File: config.mk
export PLATFORM = asap7
export DESIGN_NAME = pll_mode_loader
export DESIGN_NICKNAME = d
export VERILOG_FILES = /design/src/rtl/pll_loader_pkg.sv /design/src/rtl/pll_mode_rom.sv /design/src/rtl/pll_mode_loader.sv
export SDC_FILE = /design/constraint.sdc
export NUM_CORES = 1
export LEC_CHECK = 0
export ABC_AREA = 1
export BUFFER_PORTS_ARGS = -buffer_cell BUFx2_ASAP7_75t_R
export CAP_MARGIN = 40
export CORE_MARGIN = 0.75
export CORE_UTILIZATION = 37
export CORNER = BC
export CTS_BUF_LIST = BUFx8_ASAP7_75t_R
export DETAILED_ROUTE_END_ITERATION = 8
export PLACE_DENSITY = 0.61
export SYNTH_ARGS = -nofsm -noshare
export SYNTH_HDL_FRONTEND = slang
export SYNTH_HIERARCHICAL = 1
export SYNTH_MINIMUM_KEEP_SIZE = 0
export SYNTH_SLANG_ARGS = --single-unit
File: constraint.sdc
# times in ps, capacitances in fF
create_clock -name i_clk -period 300 [get_ports i_clk]
set_input_delay 90 -clock i_clk [delete_from_list [all_inputs] [get_ports i_clk]]
set_output_delay 90 -clock i_clk [all_outputs]
set_load 1 [all_outputs]
File: src/rtl/pll_loader_pkg.sv
`default_nettype none
// ------------------------------------------------------------------------
// pll_loader_pkg: shared states, register map and mode table for the loader
// Rev 1.0
// ------------------------------------------------------------------------
package pll_loader_pkg;

  typedef enum logic [2:0] {
    ST_IDLE      = 3'd0,
    ST_FETCH     = 3'd1,
    ST_WRITE     = 3'd2,
    ST_TRIGGER   = 3'd3,
    ST_SETTLE    = 3'd4,
    ST_WAIT_LOCK = 3'd5,
    ST_FINISH    = 3'd6
  } state_e;

  localparam int         N_CFG_BYTES = 20;
  localparam int         DEF_N_MODES = 4;
  localparam logic [4:0] CTRL_ADDR   = 5'd20;
  localparam logic [7:0] CTRL_START  = 8'h01;

  // Contents of pll_modes.hex from the PLL parameter tool; byte 0 of mode 0 is the LSB.
  localparam logic [DEF_N_MODES*N_CFG_BYTES*8-1:0] DEF_MODE_TABLE = {
    160'h96204C55_1020F043_C00F0904_08060000_28000004,
    160'h78123D44_0C18E032_A00E0803_07050000_1E000003,
    160'h5A0B2E31_0810C021_800D0702_06040000_14000002,
    160'h3C0A1F22_04081080_400C0601_05030000_0A000001
  };

endpackage
`default_nettype wire

File: src/rtl/pll_mode_rom.sv
`default_nettype none
// ------------------------------------------------------------------------
// pll_mode_rom: registered {mode, index} -> configuration byte lookup
// Rev 1.0
// ------------------------------------------------------------------------
module pll_mode_rom #(
  parameter int N_MODES     = 4,
  parameter int N_CFG_BYTES = 20,
  parameter int MSEL_W      = 2,
  parameter int IDX_W       = 5,
  parameter logic [N_MODES*N_CFG_BYTES*8-1:0] MODE_TABLE = '0
) (
  input  logic              i_clk,
  input  logic              i_reset_n,
  input  logic [MSEL_W-1:0] i_mode,
  input  logic [IDX_W-1:0]  i_index,
  output logic [7:0]        o_byte
);

  localparam int N_ENTRIES = N_MODES * N_CFG_BYTES;
  localparam int ENTRY_W   = (N_ENTRIES > 1) ? $clog2(N_ENTRIES) : 1;

  logic [7:0]  rom_mem [N_ENTRIES];
  logic [31:0] entry;
  logic [7:0]  byte_d;
  logic [7:0]  byte_q;

  for (genvar e = 0; e < N_ENTRIES; e++) begin : g_rom
    assign rom_mem[e] = MODE_TABLE[e*8 +: 8];
  end

  // Out-of-table addresses (latched invalid mode) read as zero.
  always_comb begin
    entry  = 32'(i_mode) * 32'(N_CFG_BYTES) + 32'(i_index);
    byte_d = 8'h00;
    if (entry < 32'(N_ENTRIES)) begin
      byte_d = rom_mem[entry[ENTRY_W-1:0]];
    end
  end

  always_ff @(posedge i_clk or negedge i_reset_n) begin
    if (!i_reset_n) begin
      byte_q <= 8'h00;
    end else begin
      byte_q <= byte_d;
    end
  end

  assign o_byte = byte_q;

endmodule
`default_nettype wire

File: src/rtl/pll_mode_loader.sv
`default_nettype none
// ------------------------------------------------------------------------
// pll_mode_loader: streams a stored clock mode into the PLL reconfig port
// Rev 1.0
// ------------------------------------------------------------------------
module pll_mode_loader #(
  parameter int         N_MODES      = 4,
  parameter int         N_CFG_BYTES  = pll_loader_pkg::N_CFG_BYTES,
  parameter logic [4:0] CTRL_ADDR    = pll_loader_pkg::CTRL_ADDR,
  parameter int         SETTLE_CYC   = 200,
  parameter int         LOCK_STABLE  = 4,
  parameter int         LOCK_TIMEOUT = 65535,
  parameter logic [N_MODES*N_CFG_BYTES*8-1:0] MODE_TABLE = pll_loader_pkg::DEF_MODE_TABLE
) (
  input  logic                       i_clk,
  input  logic                       i_reset_n,
  input  logic                       i_load,
  input  logic [$clog2(N_MODES)-1:0] i_mode_sel,
  input  logic                       i_pll_locked,
  output logic [4:0]                 o_addr,
  output logic [7:0]                 o_data_wr,
  output logic                       o_select,
  output logic                       o_wr_req,
  output logic                       o_busy,
  output logic                       o_done,
  output logic                       o_error
);

  import pll_loader_pkg::*;

  localparam int MSEL_W  = $clog2(N_MODES);
  localparam int IDX_W   = (N_CFG_BYTES > 1) ? $clog2(N_CFG_BYTES) : 1;
  localparam int CNT_MAX = (SETTLE_CYC > LOCK_TIMEOUT) ? SETTLE_CYC : LOCK_TIMEOUT;
  localparam int CNT_W   = $clog2(CNT_MAX + 1);
  localparam int STAB_W  = $clog2(LOCK_STABLE + 1);

  state_e            state_q, state_d;
  logic [MSEL_W-1:0] mode_q,  mode_d;
  logic [IDX_W-1:0]  idx_q,   idx_d;
  logic [CNT_W-1:0]  cnt_q,   cnt_d;
  logic [STAB_W-1:0] stab_q,  stab_d;
  logic              error_q, error_d;
  logic [1:0]        lock_sync_q, lock_sync_d;
  logic [7:0]        rom_byte;
  logic              mode_ok;

  pll_mode_rom #(
    .N_MODES     (N_MODES),
    .N_CFG_BYTES (N_CFG_BYTES),
    .MSEL_W      (MSEL_W),
    .IDX_W       (IDX_W),
    .MODE_TABLE  (MODE_TABLE)
  ) u_rom (
    .i_clk     (i_clk),
    .i_reset_n (i_reset_n),
    .i_mode    (mode_q),
    .i_index   (idx_q),
    .o_byte    (rom_byte)
  );

  assign lock_sync_d = {lock_sync_q[0], i_pll_locked};
  assign mode_ok     = (32'(i_mode_sel) < 32'(N_MODES));

  always_comb begin
    state_d   = state_q;
    mode_d    = mode_q;
    idx_d     = idx_q;
    cnt_d     = cnt_q;
    stab_d    = stab_q;
    error_d   = error_q;
    o_addr    = 5'd0;
    o_data_wr = 8'h00;
    o_select  = 1'b0;
    o_wr_req  = 1'b0;
    o_done    = 1'b0;
    o_busy    = (state_q != ST_IDLE) && (state_q != ST_FINISH);

    case (state_q)
      ST_IDLE: begin
        if (i_load) begin
          mode_d  = i_mode_sel;
          idx_d   = '0;
          cnt_d   = '0;
          error_d = !mode_ok;
          state_d = mode_ok ? ST_FETCH : ST_FINISH;
        end
      end
      ST_FETCH: begin
        state_d = ST_WRITE;
      end
      ST_WRITE: begin
        o_addr    = 5'(idx_q);
        o_data_wr = rom_byte;
        o_select  = 1'b1;
        o_wr_req  = 1'b1;
        if (idx_q == IDX_W'(N_CFG_BYTES - 1)) begin
          cnt_d   = '0;
          state_d = ST_TRIGGER;
        end else begin
          idx_d   = idx_q + IDX_W'(1);
          state_d = ST_FETCH;
        end
      end
      // First cycle is a gap so the trigger keeps the two-cycle strobe cadence.
      ST_TRIGGER: begin
        if (cnt_q == '0) begin
          cnt_d = CNT_W'(1);
        end else begin
          o_addr    = CTRL_ADDR;
          o_data_wr = CTRL_START;
          o_select  = 1'b1;
          o_wr_req  = 1'b1;
          cnt_d     = '0;
          state_d   = ST_SETTLE;
        end
      end
      ST_SETTLE: begin
        if (cnt_q == CNT_W'(SETTLE_CYC - 1)) begin
          cnt_d   = '0;
          stab_d  = '0;
          state_d = ST_WAIT_LOCK;
        end else begin
          cnt_d = cnt_q + CNT_W'(1);
        end
      end
      ST_WAIT_LOCK: begin
        if (stab_q == STAB_W'(LOCK_STABLE)) begin
          state_d = ST_FINISH;
        end else if (cnt_q == CNT_W'(LOCK_TIMEOUT - 1)) begin
          error_d = 1'b1;
          state_d = ST_FINISH;
        end else begin
          cnt_d  = cnt_q + CNT_W'(1);
          stab_d = lock_sync_q[1] ? stab_q + STAB_W'(1) : '0;
        end
      end
      ST_FINISH: begin
        o_done  = 1'b1;
        state_d = ST_IDLE;
      end
      default: begin
        state_d = ST_IDLE;
      end
    endcase
  end

  always_ff @(posedge i_clk or negedge i_reset_n) begin
    if (!i_reset_n) begin
      state_q     <= ST_IDLE;
      mode_q      <= '0;
      idx_q       <= '0;
      cnt_q       <= '0;
      stab_q      <= '0;
      error_q     <= 1'b0;
      lock_sync_q <= 2'b00;
    end else begin
      state_q     <= state_d;
      mode_q      <= mode_d;
      idx_q       <= idx_d;
      cnt_q       <= cnt_d;
      stab_q      <= stab_d;
      error_q     <= error_d;
      lock_sync_q <= lock_sync_d;
    end
  end

  assign o_error = error_q;

endmodule
`default_nettype wire

## Yosys cells after proc, flatten, opt, wreduce, memory -nomap -nowiden

Memory sizes are Yosys's and may differ from the RTL's.
Index checks and enable logic that the tools add are counted.

| word-level totals | value |
|---|---|
| bits in registers | 40 |
| memory bits (read-only) | 1024 |
| input port bits | 6 |
| output and inout bits | 18 |
| logic and storage cells | 87 |
| memories | 1 |

| cells by class | value |
|---|---|
| add/subtract/negate cells | 4 |
| multipliers | 1 |
| magnitude comparators | 2 |
| equal/unequal tests | 20 |
| mux-type cells | 36 |
| bitwise operators | 1 |
| reductions and logical operators | 14 |

Memories:

| memory | depth | width | read ports | clocked after memory_dff | write ports | line | text |
|---|---|---|---|---|---|---|---|
| (name not given) | 128 | 8 | 1 | 0 | 0 | pll_mode_rom.sv:37 | `byte_d = rom_mem[entry[ENTRY_W-1:0]];` |

Operators by type and width:

| cell | number |
|---|---|
| 16-bit two-way mux | 5 |
| 16-bit one-hot mux with 5 select lines | 1 |
| 32-bit by 7-bit less-than comparator with 1-bit output, second input constant | 1 |
| 3-bit two-way mux | 9 |
| 8-bit two-way mux | 3 |
| 5-bit one-hot mux with 2 select lines | 2 |
| 3-bit one-hot mux with 6 select lines | 1 |
| 16-bit by 1-bit adder with 16-bit output, second input constant | 1 |
| 16-bit equality test, second input constant | 1 |
| 16-bit by 8-bit equality test with 1-bit output, second input constant | 1 |
| 16-bit logical NOT | 1 |
| 2-bit != test, second input constant | 8 |
| 8-bit one-hot mux with 2 select lines | 1 |
| 5-bit two-way mux | 3 |
| 3-bit equality test, second input constant | 4 |
| 4-bit AND reduction | 3 |
| 7-bit by 5-bit adder with 8-bit output | 1 |
| 8-bit greater-or-equal comparator, second input constant | 1 |
| 7-bit inverter with 8-bit output | 1 |
| 1-bit two-way mux | 7 |
| 3-bit by 2-bit equality test with 1-bit output, second input constant | 2 |
| 3-bit != test, second input constant | 2 |
| 3-bit one-hot mux with 2 select lines | 1 |
| 2-bit nonzero test | 3 |
| other kinds (14) | 15 |

## Depth between registers and ports, before layout

Gate-level depths: netlist (run 1).

| depth | value |
|---|---|
| depth in word-level cells | 7 |
| gate-level depth with buffers | 11 |
| gate-level depth less buffers | 10 |

## Hierarchy

Netlist (run 1), hierarchy kept.

Modules (own cells, without submodules):

| module | instances | cells each | area an instance (sq um) | seq. area each (sq um) |
|---|---|---|---|---|
| pll_mode_loader | 1 | 291 | 37.398 | 12.131 |
| pll_mode_rom | 1 | 220 | 24.217 | 3.033 |

## Worst setup path after synthesis (run 1)

No wires, ideal clock.

| path | value |
|---|---|
| kind | reg-to-reg |
| start | register idx_q[2] |
| end | register u_rom.byte_q[4], in the netlist u_rom/o_byte[4] |
| setup time | 15.1 ps |
| data arrival time | 279.2 ps |
| data required time | 284.9 ps |
| slack | 5.7 ps |
| stages on the path, launching flop included | 11 |
| path buffers | 0 |
| period minus slack after synthesis | 294.3 ps |
| cells stage by stage | DFFASRHQNx1 > INVx1 > NAND2x2 > FAx1 > INVx2 > NOR2x1 > INVx1 > OR2x2 > OAI21x1 > OAI21x1 > OAI21x1 |

| between the ends | value |
|---|---|
| longest elaborated chain between the ends | 6 |
| elaborated cells between the ends (all ways) | 7 |
| classes of those cells | add/sub: 1; order compare: 1; mux: 3; bitwise: 1; memory: 1 |

Ends and longest elaborated chain:

| element | line | text |
|---|---|---|
| from (decl) | pll_mode_loader.sv:39 | `logic [IDX_W-1:0] idx_q, idx_d;` |
| from (signal assigned) | pll_mode_loader.sv:159 | `idx_q <= idx_d;` |
| 7-bit by 5-bit adder with 8-bit output (*) | pll_mode_rom.sv:34 | `entry = 32'(i_mode) * 32'(N_CFG_BYTES) + 32'(i_index);` |
| 7-bit inverter with 8-bit output (implied by the code) | pll_mode_rom.sv:37 |  |
| memory read 128 x 8 bit | n/a |  |
| 8-bit two-way mux (implied by the code) (2 in series) | pll_mode_rom.sv:37 |  |
| 8-bit two-way mux (*) | pll_mode_rom.sv:36 | `if (entry < 32'(N_ENTRIES)) begin` |
| net u_rom.byte_d[4] | pll_mode_rom.sv:25 | `logic [7:0] byte_d;` |
| to (signal assigned) | pll_mode_rom.sv:45 | `byte_q <= byte_d;` |
| to (decl) | pll_mode_rom.sv:26 | `logic [7:0] byte_q;` |

The timed path passes the listed nets; every way through them passes the cells marked *. The select of a mux whose other input is x is not followed.
A chain may end at the register's enable or synchronous reset.

## Final worst setup path (run 1)

| path | value |
|---|---|
| start | register state_q[0] |
| end | output port o_wr_req |

| between the ends | value |
|---|---|
| longest elaborated chain between the ends | 2 |
| elaborated cells between the ends (all ways) | 3 |
| classes of those cells | eq/ne: 2; mux: 1 |

Ends and longest elaborated chain:

| element | line | text |
|---|---|---|
| from (decl) | pll_mode_loader.sv:37 | `state_e state_q, state_d;` |
| from (signal assigned) | pll_mode_loader.sv:157 | `state_q <= state_d;` |
| 3-bit by 2-bit equality test with 1-bit output | pll_mode_loader.sv:78 | `case (state_q)` |
| 1-bit one-hot mux with 2 select lines (*) | pll_mode_loader.sv:78 |  |
| to (decl) | pll_mode_loader.sv:23 | `output logic o_wr_req,` |

Every way passes the cells marked *; elsewhere a longest branch is shown, timed or not.

==> results of run 1 <==
==> layout by cell type, fill, tap and decap left out, drive strengths merged, types with 8 or more instances in the layout <==
master	instances
AND2	19
AND3	21
AO21	18
AOI21	27
BUF	46
DFFASRHQN	40
INV	68
NAND2	98
NAND3	8
NOR2	72
NOR3	8
OAI21	70
TIEHI	40
XOR2	15
==> cell type report <==
cell class                 instances  area, um2
fill                             859       95.0
multi-input combinational        382       41.0
sequential                        40       15.2
timing repair buffer              41       3.25
inverter                          66       3.16
tap                               94       2.74
tie                               40       1.75
clock buffer                       5      0.875
clock inverter                     2      0.146
==> synthesized netlist by cell type (7+ instances only) <==
cell / instances / area, um2
NOR3x1: 8 / 1.28
BUFx2: 7 / 0.510
AND3x1: 20 / 1.75
AO21x1: 18 / 1.57
INVx1: 53 / 2.32
NOR2x2: 15 / 2.19
OAI21x1: 70 / 8.16
AND2x2: 19 / 1.66
DFFASRHQNx1: 40 / 15.2
NOR2x1: 57 / 4.99
NAND2x2: 10 / 1.46
NAND3x1: 8 / 1.28
AOI21x1: 27 / 3.15
INVx2: 8 / 0.467
NAND2x1: 88 / 7.70
XOR2x2: 14 / 2.25
==> sequential cells by signal, summed over array words and instances (netlist names) <==
name / cells
cnt_q: 16
idx_q: 5
lock_sync_q: 2
mode_q: 2
o_error: 1
stab_q: 3
state_q: 3
u_rom/o_byte: 8
==> metal layers <==
layer | vias to the layer above | global-route usage (%)
M1 | 1713 | -
M2 | 2421 | 16.6
M3 | 176 | 14.8
M4 | 18 | 1.48
M5 | 0 | 1.39
M6 | 0 | 0
M7 | - | 0
==> worst paths after layout <==
kind,start,end,slack (ps),cells after the start
max in group asynchronous,i_reset_n,idx_q[3]$_DFFE_PN0P_,191,1
min in group asynchronous,i_reset_n,u_rom/o_byte[3]$_DFF_PN0_,76,1
min,lock_sync_q[0]$_DFF_PN0_,lock_sync_q[1]$_DFF_PN0_,32,1
max,state_q[0]$_DFFE_PN0P_,o_wr_req,8,5
min reg2reg,lock_sync_q[0]$_DFF_PN0_,lock_sync_q[1]$_DFF_PN0_,32,1
max reg2reg,idx_q[3]$_DFFE_PN0P_,u_rom/o_byte[7]$_DFF_PN0_,15,10
==> kinds of logic after synthesis <==
| logic type | Yosys count | share of synthesized area, % |
|---|---|---|
| AOI/OAI and AO/OA | 128 | 23.6 |
| xor gates and xnor gates | 18 | 4.71 |
| adders and majority gates | 1 | 0.331 |
| buffers and inverters | 87 | 8.85 |
| DFF | 40 | 24.6 |
| other | 2 | 0.142 |
| and+or+nand+nor | 235 | 37.8 |
==> worst max-delay path, delay by kind of cell (launching register included) <==
family,cells,cell delay (ps)
AND/OR/NAND/NOR,2,43
buffers and inverters,2,34
AO/OA/AOI/OAI,1,24
flip-flops,1,61
==> per-stage QoR <==
stage / hold slack, ps / util, % / area, um2
after floorplan: 30.8 / - / 63.3
after global placement: 31.5 / 40.7 / 66.4
after detailed placement: 31.7 / 40.7 / 66.4
after CTS: 32.0 / 41.4 / 67.5
after global routing: 32.2 / 41.8 / 68.1
final: 31.5 / 41.8 / 68.1
==> report_power, final <==
group	total, mW	internal (mW)	switching (mW)
Clock	0.153	0.0787	0.0744
Sequential	0.120	0.119	0.000145
Combinational	0.0113	0.00126	0.00998
Total	0.284	0.199	0.0845
==> repair_timing <==
action / in CTS / in global routing
gates resized for setup: 1 / 0
endpoints found under the setup margin: 2 / 2
endpoints found under the hold margin: 0 / 0
setup buffers: 0 / 7
==> flow_summary.toml, run 1 <==
[sta]
fin_worst_skew_ps = 2.83
tns_ps = 0
rsz0062_at_grt = "false"
setup_ws_ps = 7.71
final-max-slew-violation-count = 0
setup_viol = 0
slew_headroom_pct = 52.6
fin_crit_sh_pct = 97.4
worstMarginPinSlew_ps = 152
fin_crit_ps = 292
max_freq_ghz = 3.42
finalHoldViolations = 0

[detailed_routing]
wl_per_cell_um = 1.73
wl_m2_um = 476
drtPass1Iterations = 2
vias = 4328
antenna_left = 0
dr.max_layer_used = "M5"
dr_wl_m4_um = 67
drc_errors = 0
viasPerCell = 6.46
m3_length_um = 600
wl_mm = 1.16
initialDrtViolationCount = 88

[global_route]
grt_first_pass_wirelength_mm = 1.93
grt_pass1_vias = 4033
grt_max_degree = 41
global_route.overflow_total = 0
grt_use_total_pct = 7.09

[finish]
nets = 583
areaGrowthSynthToFinish_pct = 10.5
fin_cells = 670
diodes = 0
drive_gt1_share_pct = 22.9

[clock_tree]
cts_buffers = 5
clk_latency_ps = 38
holdBufCountCts = 0
cts_root_buf = "BUFx8"
cts_buffer_depth = 2
h-tree-depth = 2
clock-sinks = 40
clkTransAtPathRegs_ps = 14
cts_tree = "built"

[synthesis]
synthFlopType = "DFFASRHQNx1"
ys_seq_area_share_pct = 24.6
synth.avg_cell_area_um2 = 0.121
synthArstFlopShare_pct = 100
synth_cells = 511
ys_seq_elements = 40
ys_types = 38
yosys_warnings = 33
syn_area_um2 = 61.6

[floorplanning]
initial_core_util_pct = 37.8
ios = 24
row_count = 47
die_h_um = 14.4
chipWidth_um = 14.4
fp.coreArea_um2 = 163
die-area_um2 = 207

[power_and_ir_drop]
total_power_mw = 0.284
ir_drop_uv = 2690
p_leak_nw = 41.9
pwr_density_cell_nw_per_um2 = 4170

[outcome]
status = "completed"

[place]
hpwl_um = 898
place_ws_ps = 18.7
dp.cells = 656
io_buffers = 23
gp_congestion = 0.583

[setup_path]
end_kind = "output pin"
cp.required_ps = 210
path_cells = "INVx3 -> AND3x1 -> OAI21x1 -> NAND2x1 -> BUFx2"
startpoint_type = "flip-flop"
path_class = "reg -> out"
cp_max_fo = 6
cp.arrival_ps = 202
crit_path_max_incr_delay_ps = 61
crit_slowest_cell = "DFFASRHQNx1"

[job]
drv_cap = 0

[worst_hold_path]
hold_class = "reg -> reg"
No activity file was read; power rests on OpenSTA's default activity.
==> run 2, diff against run 1 <==
==> constraint.sdc (replaced) <==
# times in ps, capacitances in fF
create_clock -name i_clk -period 300 [get_ports i_clk]
set_input_delay 0 -clock i_clk [delete_from_list [all_inputs] [get_ports i_clk]]
set_output_delay 0 -clock i_clk [all_outputs]
set_load 1 [all_outputs]
==> flow_summary.toml, run 2 (synthesized netlist as in run 1, its figures left out) <==
[global_route]
global_route.overflow_total = 0
grt_pass1_vias = 4152
grt_first_pass_wirelength_mm = 1.99
grt_use_total_pct = 7.26
grt_max_degree = 41

[floorplanning]
ios = 24
chipWidth_um = 14.4
initial_core_util_pct = 37.8
fp.coreArea_um2 = 163
die_h_um = 14.4
row_count = 47
die-area_um2 = 207

[place]
hpwl_um = 907
io_buffers = 23
gp_congestion = 0.581
dp.cells = 653

[setup_path]
worst-path-buf-inv = 4
startpoint_type = "flip-flop"
path_class = "reg -> reg"
r2r_slack_ps = 14
cp_max_fo = 11
r2r-end = "u_rom/o_byte[7]$_DFF_PN0_"
crit_family = "buffers and inverters"
rr_startpoint = "idx_q[3]$_DFFE_PN0P_"
crit_path_max_incr_delay_ps = 51
rr_worst_depth = 10
cp.required_ps = 324
end_kind = "flip-flop"
critPathMostFrequentCell = "INVx1"
cp.arrival_ps = 309
path_cells = "INVx1 -> INVx1 -> FAx1 -> INVx2 -> BUFx3 -> AND3x1 -> NOR2x1 -> NAND2x2 -> NAND2x1 -> NOR2x2"
crit_slowest_cell = "FAx1"

[clock_tree]
h-tree-depth = 2
cts_tree = "built"
clock-sinks = 40
cts_resized = 0
cts_buffer_depth = 2
cts_buffers = 5
clkTransAtPathRegs_ps = 14
cts_root_buf = "BUFx8"
clk_latency_ps = 38

[sta]
rsz0062_at_grt = "false"
tns_ps = 0
finalHoldViolations = 4
slew_headroom_pct = 54.2
fin_worst_skew_ps = 2.85
max_freq_ghz = 3.50
fin_crit_sh_pct = 95.3
worstMarginPinSlew_ps = 147
holdWs_ps = -3.06
fin_crit_ps = 286
final-max-slew-violation-count = 0
setup_viol = 0

[detailed_routing]
drtPass1Iterations = 3
viasPerCell = 6.45
m3_length_um = 621
dr_wl_m4_um = 64
wl_mm = 1.17
wl_per_cell_um = 1.74
wl_m2_um = 468
initialDrtViolationCount = 57
vias = 4350
drc_errors = 0
antenna_left = 0

[finish]
fin_cells = 674
register_area_um2 = 15.2
drive_gt1_share_pct = 23.4
top_register = "cnt_q"
final_cell_mix = "NAND2x1 (88), OAI21x1 (70), NOR2x1 (57), INVx1 (53)"
largest_register_ff_count = 16
areaGrowthSynthToFinish_pct = 10.8
multiInputGateArea_um2 = 40.9
nets = 586
n_fill_cell = 868
diodes = 0
layout_commonest_cell = "NAND2x1"

[outcome]
violations = "negative hold slack"
status = "finished with violations"

[power_and_ir_drop]
p_leak_nw = 41.4
pwr_density_cell_nw_per_um2 = 4540
ir_drop_uv = 2220

[worst_hold_path]
hold_class = "in -> async"

[job]
drv_cap = 0
==> run 2: cell types whose count changed in the layout (fill, tap and decap cells not counted), sizes merged <==
cell	delta
BUF	+4
==> run 2: how the worst max path moves through the flow <==
stage	startpoint	endpoint	cells after the start	slack, ps
after global placement	mode_q[1]$_DFFE_PN0P_	u_rom/o_byte[7]$_DFF_PN0_	10	23
final	idx_q[3]$_DFFE_PN0P_	u_rom/o_byte[7]$_DFF_PN0_	10	14
after CTS	idx_q[3]$_DFFE_PN0P_	u_rom/o_byte[7]$_DFF_PN0_	10	16
after detailed placement	idx_q[3]$_DFFE_PN0P_	u_rom/o_byte[7]$_DFF_PN0_	10	20
after floorplan	idx_q[2]$_DFFE_PN0P_	u_rom/o_byte[4]$_DFF_PN0_	10	6
after global routing	idx_q[3]$_DFFE_PN0P_	u_rom/o_byte[7]$_DFF_PN0_	10	3
==> run 2: cell type report <==
cell class	count	share of cell area, %
Clock buffer	6	1.54
Tap cell	94	4.01
Inverter	66	4.63
Sequential cell	40	22.2
Timing Repair Buffer	44	4.87
Clock inverter	2	0.256
Tie cell	40	2.56
Multi-Input combinational cell	382	59.9
==> run 2: timing repair <==
item | in CTS | in global routing
hold buffers | 13 | 0
endpoints found under the setup margin | 0 | 0
setup buffers | 0 | 0
endpoints found under the hold margin | 44 | 0
==> run 2: power by group <==
part	internal (mW)	total, mW	switching [mW]
combinational	0.00363	0.0144	0.0107
sequential	0.119	0.120	0.000149
clock	0.0949	0.176	0.0814
==> run 2: routing by layer <==
layer | up-vias | track usage (%) | share of wire, %
M3 | 161 | 15.5 | 53
M7 | - | 0 | 0
M4 | 21 | 1.39 | 5.5
M1 | 1718 | - | -
M2 | 2450 | 16.7 | 40
M6 | 0 | 0 | 0
M5 | 0 | 1.31 | 1.5
==> run 2: metrics by stage <==
step / area (um2) / hold WS (ps) / power, mW / utilization, % / worst slack [ps]
final: 68.3 / -3.06 / 0.310 / 41.9 / 14.1
after global routing: 68.3 / 0.563 / 0.320 / 41.9 / 2.83
after CTS: 68.3 / 0.452 / 0.312 / 41.9 / 16.2
after detailed placement: 66.1 / 1.58 / 0.134 / 40.5 / 20.0
after global placement: 66.1 / 1.39 / 0.134 / 40.5 / 22.7
after floorplan: 63.3 / -16.9 / 0.128 / - / 5.67
==> run 3, diff against run 2 <==
Settings changed: CORE_UTILIZATION 37 to 55, PLACE_DENSITY 0.61 to 0.82, REMOVE_ABC_BUFFERS from default to 1.
==> flow_summary.toml, run 3 (synthesized netlist as in run 1, its figures left out) <==
[power_and_ir_drop]
clockPowerShare_pct = 53.1
total_power_mw = 0.286
p_leak_nw = 41.3
p_seq_share_pct = 41.9
pwr_density_cell_nw_per_um2 = 4220
p_int_mw = 0.202
netSwitchingFraction_pct = 29.2
comb_power_share_pct = 5.0
ir_drop_uv = 3010
p_sw_mw = 0.0836

[detailed_routing]
dr_wl_m4_um = 93
viasPerCell = 6.61
m3_length_um = 566
drc_errors = 0
initialDrtViolationCount = 82
antenna_left = 0
wl_mm = 1.09
wl_per_cell_um = 1.66
vias = 4350
wl_m2_um = 414
drtPass1Iterations = 4

[global_route]
m3_usage_pct = 19.9
grt_use_total_pct = 9.52
grt_first_pass_wirelength_mm = 1.88
grt-busiest-layer = "M2"
grt_pass1_vias = 4015
grtUsagem4_pct = 1.57
grt_use_m2_pct = 22.9
grt_max_degree = 41
global_route.overflow_total = 0

[sta]
rsz0062_at_grt = "false"
fin_crit_ps = 274
setup_ws_ps = 25.6
fin_crit_sh_pct = 91.5
holdWs_ps = -1.88
final-max-slew-violation-count = 0
finalHoldViolations = 1
max_freq_ghz = 3.64
fin_worst_skew_ps = 2.35
tns_ps = 0
worstMarginPinSlew_ps = 139
slew_headroom_pct = 56.5
setup_viol = 0

[finish]
layout_commonest_cell = "NAND2x1"
final_core_util_pct = 62.7
nets = 588
largest_register_ff_count = 16
diodes = 0
top_register = "cnt_q"
final_cell_mix = "NAND2x1 (88), OAI21x1 (70), NOR2x1 (57), INVx1 (54)"
drive_gt1_share_pct = 23.5
fin_area_um2 = 67.8
fin_cells = 658
areaGrowthSynthToFinish_pct = 9.96

[clock_tree]
cts_resized = 0
h-tree-depth = 2
clkTransAtPathRegs_ps = 13
cts_root_buf = "BUFx8"
clk_latency_ps = 37
cts_buffers = 5
cts_tree = "built"
clock-sinks = 40
cts_buffer_depth = 2

[outcome]
status = "finished with violations"
violations = "negative hold slack"

[place]
gp_congestion = 0.540
hpwl_um = 830
dp.cells = 637
placed_area_um2 = 65.8
io_buffers = 23
place_ws_ps = 29.5

[setup_path]
r2r_slack_ps = 26
r2r-end = "u_rom/o_byte[2]$_DFF_PN0_"
rr_startpoint = "idx_q[3]$_DFFE_PN0P_"
startpoint_type = "flip-flop"
cp.required_ps = 324
cp.arrival_ps = 298
path_class = "reg -> reg"
end_kind = "flip-flop"
rr_worst_depth = 11
cp_max_fo = 10

[floorplanning]
initial_core_util_pct = 57.0
fp.coreArea_um2 = 108
die_h_um = 12.1
ios = 24
row_count = 38
chipWidth_um = 12.1
die-area_um2 = 146

[worst_hold_path]
hold_class = "in -> async"

[job]
drv_cap = 0
## run 3: cell types whose count changed in the layout (fill, tap and decap cells not counted), sizes merged
cell,previous run,this run
BUF,50,51
INV,68,69
## run 3: worst max path at each step
stage	start	to	slack [ps]
detailed placement	idx_q[3]$_DFFE_PN0P_	u_rom/o_byte[2]$_DFF_PN0_	29
floorplan	idx_q[2]$_DFFE_PN0P_	u_rom/o_byte[3]$_DFF_PN0_	-315
global route	idx_q[3]$_DFFE_PN0P_	u_rom/o_byte[3]$_DFF_PN0_	14
CTS	idx_q[3]$_DFFE_PN0P_	u_rom/o_byte[2]$_DFF_PN0_	27
global placement	idx_q[3]$_DFFE_PN0P_	u_rom/o_byte[2]$_DFF_PN0_	34
finish	idx_q[3]$_DFFE_PN0P_	u_rom/o_byte[2]$_DFF_PN0_	26
## run 3: power by group through the flow
stage               Sequential, mW  Clock, mW  Combinational, mW
floorplan                    0.122          0            0.00524
global placement             0.123          0             0.0109
detailed placement           0.123          0             0.0110
CTS                          0.120      0.154             0.0141
global route                 0.120      0.160             0.0155
finish                       0.120      0.152             0.0143
## run 3: area by class of cell
cell class,count,area (um2)
multi-input combinational,382,40.9
fill,556,40.3
sequential,40,15.2
timing repair buffer,46,3.50
inverter,66,3.16
tap,76,2.22
tie,40,1.75
clock buffer,5,0.875
clock inverter,3,0.175
## run 3: timing repair
action	4_1_cts	5_1_grt
hold endpoints to repair	44	0
setup buffers	0	0
hold buffers	13	0
## run 3: metal layers
layer  share of wire [%]  vias to the layer above
M1                     -                     1722
M2                    38                     2393
M3                    52                      217
M4                   8.5                       18
M5                   1.6                        0
M6                     0                        0
M7                     0                        -
## run 3: worst max-delay path, cell delays in order (launching register included)
cell	delay (ps)
DFFASRHQNx1	54
INVx1	15
INVx1	15
FAx1	51
INVx2	28
BUFx3	29
NAND2x1	11
NOR2x1	14
NOR2x1	11
NAND2x1	14
NAND3x1	9
AOI21x1	9
